### config.mk
export PLATFORM = ihp-sg13g2
export DESIGN_NAME = fetch_sequencer
export DESIGN_NICKNAME = d
export VERILOG_FILES = /design/src/rtl/fetch_sequencer.sv
export SDC_FILE = /design/constraint.sdc
export NUM_CORES = 1
export LEC_CHECK = 0
export ABC_AREA = 1
export BUFFER_PORTS_ARGS = -buffer_cell sg13g2_buf_2
export CAP_MARGIN = 30
export CELL_PAD_IN_SITES_DETAIL_PLACEMENT = 2
export CELL_PAD_IN_SITES_GLOBAL_PLACEMENT = 2
export CORE_UTILIZATION = 30
export CTS_BUF_LIST = sg13g2_buf_8
export DETAILED_ROUTE_END_ITERATION = 12
export GPL_TIMING_DRIVEN = 0
export PLACE_DENSITY = 0.79
export SETUP_SLACK_MARGIN = 0.02
export SYNTH_ARGS = -nofsm -noshare
export SYNTH_HDL_FRONTEND = slang
export SYNTH_SLANG_ARGS = --single-unit
export TNS_END_PERCENT = 1
### constraint.sdc
create_clock -name clk -period 3.8 [get_ports clk]
set_input_delay 0.38 -clock clk [delete_from_list [all_inputs] [get_ports clk]]
set_output_delay 0.38 -clock clk [all_outputs]
set_load 0.03 [all_outputs]
### src/rtl/fetch_sequencer.sv
// fetch_sequencer: fetch/decode/issue sequencer owning pc (ports: imem req/addr/ack/rdata, ir+dec_req to decoder, issue_valid/issue_pc/exec_ready/redirect to execute, halt in, fault/fault_cause/instret out)
module fetch_sequencer #(
  parameter logic [31:0] RESET_PC = 32'h0000_0000
) (
  input  logic        clk,
  input  logic        reset,
  output logic        imem_req,
  output logic [31:0] imem_addr,
  input  logic        imem_ack,
  input  logic [31:0] imem_rdata,
  output logic [31:0] ir,
  output logic        dec_req,
  output logic        issue_valid,
  output logic [31:0] issue_pc,
  input  logic        exec_ready,
  input  logic        redirect,
  input  logic [31:0] redirect_pc,
  input  logic        halt,
  output logic        fault,
  output logic [1:0]  fault_cause,
  output logic [31:0] instret
);
  typedef enum logic [2:0] {FETCH, DECODE, ISSUE, HALTED, FAULT} state_t;
  state_t state, state_n;
  logic [31:0] pc, pc_n, ir_n, instret_n, target;
  logic [1:0] cause_n;
  logic live;
  always_ff @(posedge clk or posedge reset) begin
    if (reset) begin
      state <= FETCH;
      pc <= RESET_PC;
      ir <= 32'h0000_0013;
      instret <= '0;
      fault_cause <= '0;
      live <= 1'b0;
    end else begin
      state <= state_n;
      pc <= pc_n;
      ir <= ir_n;
      instret <= instret_n;
      fault_cause <= cause_n;
      live <= 1'b1;
    end
  end
  always_comb begin
    target = redirect ? redirect_pc : pc + 32'd4;
    state_n = state;
    pc_n = pc;
    ir_n = ir;
    instret_n = instret;
    cause_n = fault_cause;
    case (state)
      FETCH: begin
        ir_n = imem_ack ? imem_rdata : ir;
        state_n = imem_ack ? DECODE : FETCH;
      end
      DECODE: begin
        state_n = ir[1:0] == 2'b11 ? ISSUE : FAULT;
        cause_n = ir[1:0] == 2'b11 ? 2'd0 : 2'd2;
      end
      ISSUE: if (exec_ready) begin
        instret_n = instret + 32'd1;
        pc_n = target;
        state_n = target[1:0] != 2'b00 ? FAULT : halt ? HALTED : FETCH;
        cause_n = target[1:0] != 2'b00 ? 2'd1 : fault_cause;
      end
      HALTED: state_n = halt ? HALTED : FETCH;
      default: ;
    endcase
  end
  always_comb begin
    imem_req = live && state == FETCH;
    imem_addr = pc;
    dec_req = state == DECODE;
    issue_valid = state == ISSUE;
    issue_pc = pc;
    fault = state == FAULT;
  end
endmodule

## Word-level counts from Yosys, hierarchy flattened

Cells that the tools add are included.

- Word-level logic and storage cells: 35
- Latch bits: 0
- Memory bits (read-only): 0
- Memories kept: 0
- Bits in writable memories: 0
- Register bits: 102

- Reductions and logical operators: 9
- Divide/modulo/power cells: 0
- Shift-type cells: 0
- Multipliers: 0
- $lt $le $gt $ge: 0
- $add $sub $neg: 2
- Bitwise logic cells: 0
- Muxes and demuxes: 11
- Eq/ne operators: 7

Operators with widths:

| kind | count |
|---|---|
| adder 32 x 1 -> 32 bit (second input constant) | 1 |
| adder 32 x 3 -> 32 bit (second input constant) | 1 |
| 2-to-1 mux 32 bit | 1 |
| one-hot mux 3 bit (4 select lines) | 1 |
| 2-to-1 mux 3 bit | 3 |
| 2-to-1 mux 2 bit | 4 |
| == test 3 x 2 -> 1 bit (second input constant) | 2 |
| AND reduction 2 bit | 3 |
| inequality test 2 x 1 -> 1 bit (second input constant) | 2 |
| one-hot mux 2 bit (2 select lines) | 1 |
| nonzero test 2 bit | 2 |
| nonzero test 4 bit | 1 |
| == test 3 x 1 -> 1 bit (second input constant) | 1 |
| == test 3 bit (second input constant) | 1 |
| zero test 3 bit | 1 |
| AND reduction 3 bit | 1 |
| == test 2 bit (second input constant) | 1 |
| logical AND 1 bit | 1 |
| 2-to-1 mux 1 bit | 1 |

## Longest topological paths before layout

Gate-level depths: netlist (run 1).

- Depth in word-level cells: 6
- Gate-level depth with buffers: 18
- Depth with buffers taken out: 18

## Least setup slack after synthesis (run 1)

No wires, ideal clock.

- Path type: register -> register
- From: register state[1]
- To: register instret[27]
- Stages on the path, launching flop included: 15
- Path slack: 1.686 ns
- Data arrival time: 1.987 ns
- Library setup time: 0.126 ns
- Cell sequence: dfrbpq_1 -> inv_1 -> nor3_1 -> nand2_1 -> buf_1 -> inv_1 -> nand4_1 -> nor2b_1 -> nand2_1 -> nor2_1 -> nand2_1 -> nor2_1 -> nand2_1 -> nor2b_1 -> xor2_1

- Cells in the longest elaborated chain, start to end: 2

Ends and longest elaborated chain:

| item | RTL line | source |
|---|---|---|
| start: declaration | 24 | `state_t state, state_n;` |
| start signal: assignment | 37 | `state <= state_n;` |
| == test 3 x 2 -> 1 bit | -- |  |
| net issue_valid | 13 | `output logic issue_valid,` |
| AND reduction 2 bit (no source line) | -- |  |
| end signal: assignment | 40 | `instret <= instret_n;` |
| end: declaration | 21 | `output logic [31:0] instret` |

The timed path passes the listed nets, and every way through them passes these cells.
A chain may end at the register's enable or synchronous reset.

## Worst setup path in the final report (run 1)

- From: register state[1]
- To: register instret[27]

- Cells in the longest elaborated chain, start to end: 2

Ends and longest elaborated chain:

| item | RTL line | source |
|---|---|---|
| == test 3 x 2 -> 1 bit | 52 | `case (state)` |
| AND reduction 2 bit (no source line) | -- |  |

No other way between the ends.

==> impl_metrics.ini, run 1 <==
[timing]
layout_worst_path_cycle_share_pct = 73.7
slew_violations = 0
worstMarginPinSlew_ps = 321
whs_ps = 286
hold_violations = 0
rsz0062_at_grt = no
max_slew_margin_pct = 87.2
setup_viol = 0
fin_setup_tns_ps = 0
clock_skew_ps = 2.16
drv_fanout = 1
period_needed_ps = 2800
final.setup.worst_slack_ps = 999
fmaxAchievable_mhz = 357

[placed_design]
place_ws_ps = 924
dp_hpwl_mm = 21.8
dp_cells = 763
placed_cell_area_mm2 = 0.0110
io_buffers = 202
place_congestion = 0.597

[route]
drt_first_iter_violations = 115
wl_per_cell_um = 33.1
ant_nets = 0
remaining_drc_errors = 0
dr_wl_metal3_mm = 12.1
metal4_wirelength_um = 24
first_pass_iters = 4
wirelength_mm = 26.1
via_count = 4388
wl_metal2_mm = 14.0
routed.top_layer = Metal4
viasPerCell = 5.55

[global_routing]
grt_max_degree = 17
grt_pass1_vias = 4962
grt_pass1_wl_mm = 38.9
antenna_found_initial = 0
grt_overflow = 0
grt_usage_pct = 8.08

[floorplan]
die_height_um = 208
io_pins = 204
tapcell.inserted = 0
start_util_pct = 30.6
core_mm2 = 0.0293
die_w_um = 208
rows = 45
die-area_mm2 = 0.0432

[pwr]
power.total_mw = 2.10
power_frac_comb_pct = 3.0
p_seq_share_pct = 67.8
switching_share_pct = 15.0
clkPwrFrac_pct = 29.2
leakagePower_nw = 1150
p_per_area_mw_per_mm2 = 182
p_int_mw = 1.78
max-vdd-ir-drop_mv = 1.94
switching_power_mw = 0.313

[clock_network]
clock_latency_ps = 230
cts_tree = done
cts_max_level = 4
clkSinkCount = 102
clk_pin_slew_worst_paths_ps = 30
cts_root_buf = buf_8
numCtsBuffers = 17
cts_setup_buffers = 0
post_cts_resized = 0
postCtsHoldBufs = 0
cts_max_path_buffers = 2

[logic_synthesis]
synth_fp_nets = 597
synth_cell_types = 27
synth_area_leaders = dfrbpq_1 56%, mux2_1 5.9%, nand2_1 4.6%
synth.largest_area_cell = dfrbpq_1
syn_area_mm2 = 0.00896
netlist.area_leader.share_pct = 55.8
synth_cells = 527
ys_seq_elements = 102
ys_seq_area_share_pct = 55.8
avgSynthCellArea_um2 = 17.0
yosys_warnings = 1

[critical_path]
rr_worst_depth = 16
crit_path_end_kind = flop
critPathArrivalTime_ps = 2910
rrSetupSlack_ps = 1000
slowest_delay_ps = 310
crit_start = state[1]
critPathBufInv = 5
path_depth = 16
critPathCapture = instret[27]
path_class = reg -> reg
crit_fanout = 8
startpoint_type = flop
r2r_start = state[1]
critical-path-top-delay-family = simple AND/OR/NAND/NOR gates
path_common_cell = nand2_1
worst_path_max_delay_cell = buf_1
path_cells = inv_1, nor3_1, nand2_1, buf_1, buf_1, inv_1, buf_1, nand4_1, nor2b_1, nand2_1, nor2_1, nand2_1, nor2_1, nand2_1, nor2b_1, xor2_1
rr_endpoint = instret[27]
crit_required_ps = 3910

[layout]
area.growth.synth_to_final_pct = 28.3
final_core_util_pct = 39.2
drive_gt1_share_pct = 29.7
final_nets = 852
n_fill_cell = 2017
diodes = 0
finalInstanceArea_mm2 = 0.0115
fin_cells = 790

[run_status]
status = finished with violations
violations = fanout limit

[hold_path]
holdCritStartpoint = imem_rdata[4]
hp-class = in -> reg

[run]
maxCapViolCount = 0
==> power groups by stage <==
| stage | clock, mW | sequential [mW] | combinational (mW) |
|---|---|---|---|
| CTS | 0.627 | 1.42 | 0.0648 |
| global placement | 0 | 1.44 | 0.0563 |
| detailed placement | 0 | 1.43 | 0.0646 |
| global route | 0.669 | 1.42 | 0.0705 |
| finish | 0.611 | 1.42 | 0.0638 |
| floorplan | 0 | 1.44 | 0.0226 |
==> registers in the layout, indices dropped and copies added, names as in the netlist <==
name / flops
imem_addr: 32
instret: 32
ir: 32
state: 3
fault_cause: 2
live: 1
==> kinds of logic (layout without fill, tap and decap cells) <==
family	Yosys count	after routing	synth area share, %
and+or+nand+nor	159	159	15.1
buffers and inverters	110	373	8.36
DFF	102	102	55.8
AOI/OAI and AO/OA	96	96	9.98
xor gates and xnor gates	30	30	4.86
muxes	29	29	5.87
other	1	1	0.0810
==> cell usage in the layout (no fill, tap or decap) <==
cell type,synthesis,routed
and2_1,1,1
tiehi,1,1
nor2b_2,1,1
and3_1,1,1
xor2_1,8,8
nor2_1,28,28
nand2_2,3,3
nor3_1,20,20
mux2_1,29,29
buf_2,0,202
nand4_1,7,7
nor3_2,5,5
nor2_2,1,1
nor2b_1,9,9
inv_1,58,68
nand2b_1,9,9
buf_4,1,1
nand2_1,57,57
buf_8,3,20
o21ai_1,45,45
a21oi_1,40,40
buf_1,46,80
dfrbpq_1,102,102
xnor2_1,22,22
a21o_1,2,2
a22oi_1,9,9
inv_2,2,2
nand3_1,17,17
==> layer usage <==
layer   track usage [%]  vias up
Metal1                -     2300
Metal2             19.5     2078
Metal3             13.4       10
Metal4                0        0
Metal5                0        -
==> area by class of cell <==
cell class	count	area (µm²)	share of cell area, %
plain buffers	50	419	3.65
repair buffers	236	2080	18.1
clock inverters	10	54.4	0.473
tie cells	1	7.26	0.0631
clock buffers	17	401	3.49
inverters	60	330	2.87
multi-input cells	314	3210	27.9
flip-flops and latches	102	5000	43.5
==> worst register-to-register path, delay by kind of cell, from the launching register on <==
family,cells,stage delay [ps]
simple gates,10,1460
buf+inv,5,860
flops,1,230
xor+xnor,1,120
==> synthesized netlist by cell type, drive strengths merged <==
cell type,count
a21o,2
a21oi,40
a22oi,9
and2,1
and3,1
buf,50
dfrbpq,102
inv,60
mux2,29
nand2,60
nand2b,9
nand3,17
nand4,7
nor2,29
nor2b,10
nor3,25
o21ai,45
tiehi,1
xnor2,22
xor2,8
==> worst min path at each step <==
| stage | to | slack (ps) | depth (start not counted) |
|---|---|---|---|
| after floorplan | ir[4] | 270 | 2 |
| after global placement | instret[31] | 270 | 1 |
| after detailed placement | instret[31] | 280 | 1 |
| after CTS | ir[4] | 270 | 2 |
| after global routing | ir[4] | 270 | 2 |
| final | ir[4] | 290 | 2 |
No activity file was read; power rests on OpenSTA's default activity.
==> run 2, diff against run 1 <==
--- a/config.mk
+++ b/config.mk
@@ -10,11 +10,11 @@
 export CAP_MARGIN = 30
 export CELL_PAD_IN_SITES_DETAIL_PLACEMENT = 2
 export CELL_PAD_IN_SITES_GLOBAL_PLACEMENT = 2
-export CORE_UTILIZATION = 30
+export CORE_UTILIZATION = 29
 export CTS_BUF_LIST = sg13g2_buf_8
 export DETAILED_ROUTE_END_ITERATION = 12
 export GPL_TIMING_DRIVEN = 0
-export PLACE_DENSITY = 0.79
+export PLACE_DENSITY = 0.8
 export SETUP_SLACK_MARGIN = 0.02
 export SYNTH_ARGS = -nofsm -noshare
 export SYNTH_HDL_FRONTEND = slang
==> constraint.sdc (replaced) <==
create_clock -name clk -period 2.5 [get_ports clk]
set_input_delay 0.25 -clock clk [delete_from_list [all_inputs] [get_ports clk]]
set_output_delay 0.25 -clock clk [all_outputs]
set_load 0.03 [all_outputs]
==> impl_metrics.ini, run 2 (same netlist as run 1, synthesis figures left out) <==
[placed_design]
io_buffers = 202
place_congestion = 0.584
dp_hpwl_mm = 22.3
place_ws_ps = -260
dp_cells = 764
placed_cell_area_mm2 = 0.0110

[run_status]
status = finished with violations
violations = fanout limit

[layout]
final_nets = 864
seqCellArea_mm2 = 0.00500
n_fill_cell = 2095
drive_gt1_share_pct = 30.4
area.growth.synth_to_final_pct = 29.7
fin_cells = 802
layout_commonest_cell = buf_2
finalInstanceArea_mm2 = 0.0116
layout_common_cells = 205 x buf_2, 102 x dfrbpq_1, 88 x buf_1
multi_input_area_mm2 = 0.00323
diodes = 0

[global_routing]
grt_usage_pct = 8.07
antenna_found_initial = 0
grt_max_degree = 17
grt_pass1_vias = 5087
grt_overflow = 0
grt_pass1_wl_mm = 39.6

[pwr]
p_seq_share_pct = 67.7
switching_share_pct = 15.1
max-vdd-ir-drop_mv = 4.71
power_frac_comb_pct = 3.1
power.total_mw = 3.19
p_int_mw = 2.71
switching_power_mw = 0.481
p_per_area_mw_per_mm2 = 274
leakagePower_nw = 1220
clkPwrFrac_pct = 29.2

[clock_network]
clkSinkCount = 102
cts_max_path_buffers = 2
cts_max_level = 4
clock_latency_ps = 240
numCtsBuffers = 17
clk_pin_slew_worst_paths_ps = 30
cts_tree = done
cts_root_buf = buf_8
postCtsHoldBufs = 0

[timing]
slew_violations = 0
rsz0062_at_grt = yes
max_slew_margin_pct = 87.8
period_needed_ps = 2330
drv_fanout = 1
worstMarginPinSlew_ps = 305
hold_violations = 0
whs_ps = 154
clock_skew_ps = 2.19
final.setup.worst_slack_ps = 174
setup_viol = 0
fmaxAchievable_mhz = 430
layout_worst_path_cycle_share_pct = 93.0

[route]
wl_metal2_mm = 14.4
dr_wl_metal3_mm = 12.6
wirelength_mm = 27.1
remaining_drc_errors = 0
drt_first_iter_violations = 215
via_count = 4500
viasPerCell = 5.61
ant_nets = 0
first_pass_iters = 4
wl_per_cell_um = 33.8
metal4_wirelength_um = 127

[floorplan]
io_pins = 204
core_mm2 = 0.0305
die_height_um = 211
start_util_pct = 29.4
tapcell.inserted = 0
die-area_mm2 = 0.0444
die_w_um = 211
rows = 46

[critical_path]
critPathArrivalTime_ps = 2450
crit_path_end_kind = flop
crit_required_ps = 2620
rrSetupSlack_ps = 170
path_class = reg -> reg
crit_fanout = 4
startpoint_type = flop

[run]
maxCapViolCount = 0

[hold_path]
hp-class = in -> reg
==> run 2: worst max-delay path, cell delays in order (launching register included) <==
cell and delay, ps:
dfrbpq_1 230, inv_1 80, nor3_2 120, nand4_1 110
buf_2 110, nor3_2 130, nand4_1 190, nor3_2 180
nand3_1 170, nor3_2 200, nand3_1 120, buf_4 110
nor2_2 100, a21oi_1 110, o21ai_1 120, nand2b_1 80
nand2_1 30
==> run 2: power by group through the flow <==
stage               sequential [mW]  clock, mW  combinational (mW)
floorplan                      2.19          0              0.0343
global placement               2.19          0              0.0848
detailed placement             2.18          0              0.0999
CTS                            2.16      0.955               0.101
global route                   2.16       1.02               0.108
finish                         2.16      0.932              0.0990
==> run 2: routing by layer <==
| layer | part of all wire (%) | vias to the layer above | global-route usage [%] |
|---|---|---|---|
| Metal1 | - | 2325 | - |
| Metal2 | 53 | 2142 | 19.6 |
| Metal3 | 46 | 33 | 13.3 |
| Metal4 | 0.47 | 0 | 0 |
| Metal5 | 0 | - | 0 |
==> run 2: path summary, 6_finish.rpt <==
path                                 end  depth (start not counted)     startpoint
max in group asynchronous  imem_addr[17]                          5          reset
min in group asynchronous    instret[26]                          3          reset
min                                ir[0]                          2  imem_rdata[0]
max                        imem_addr[28]                         16   imem_addr[5]
min reg2reg                  instret[22]                          1    instret[22]
max reg2reg                imem_addr[28]                         16   imem_addr[5]
==> run 2: layout make-up <==
cell class	instances	share of cell area, %
inverter	60	2.84
sequential	102	43.0
timing repair buffer	248	18.8
multi-input combinational	314	27.8
clock inverter	10	0.468
tie	1	0.0625
clock buffer	17	3.45
buffer	50	3.61
==> run 2: timing repair <==
item / CTS / global route
pin swaps: 2 / 4
gates resized for setup: 3 / 4
endpoints found under the setup margin: 9 / 8
setup buffers: 3 / 8
==> run 2: stage by stage <==
| step | utilization (%) | setup TNS, ps |
|---|---|---|
| after floorplan | - | 0 |
| after global placement | 35.4 | -48420 |
| after detailed placement | 36.3 | -978 |
| after CTS | 37.9 | 0 |
| after global routing | 38.1 | -40.6 |
| final | 38.1 | 0 |
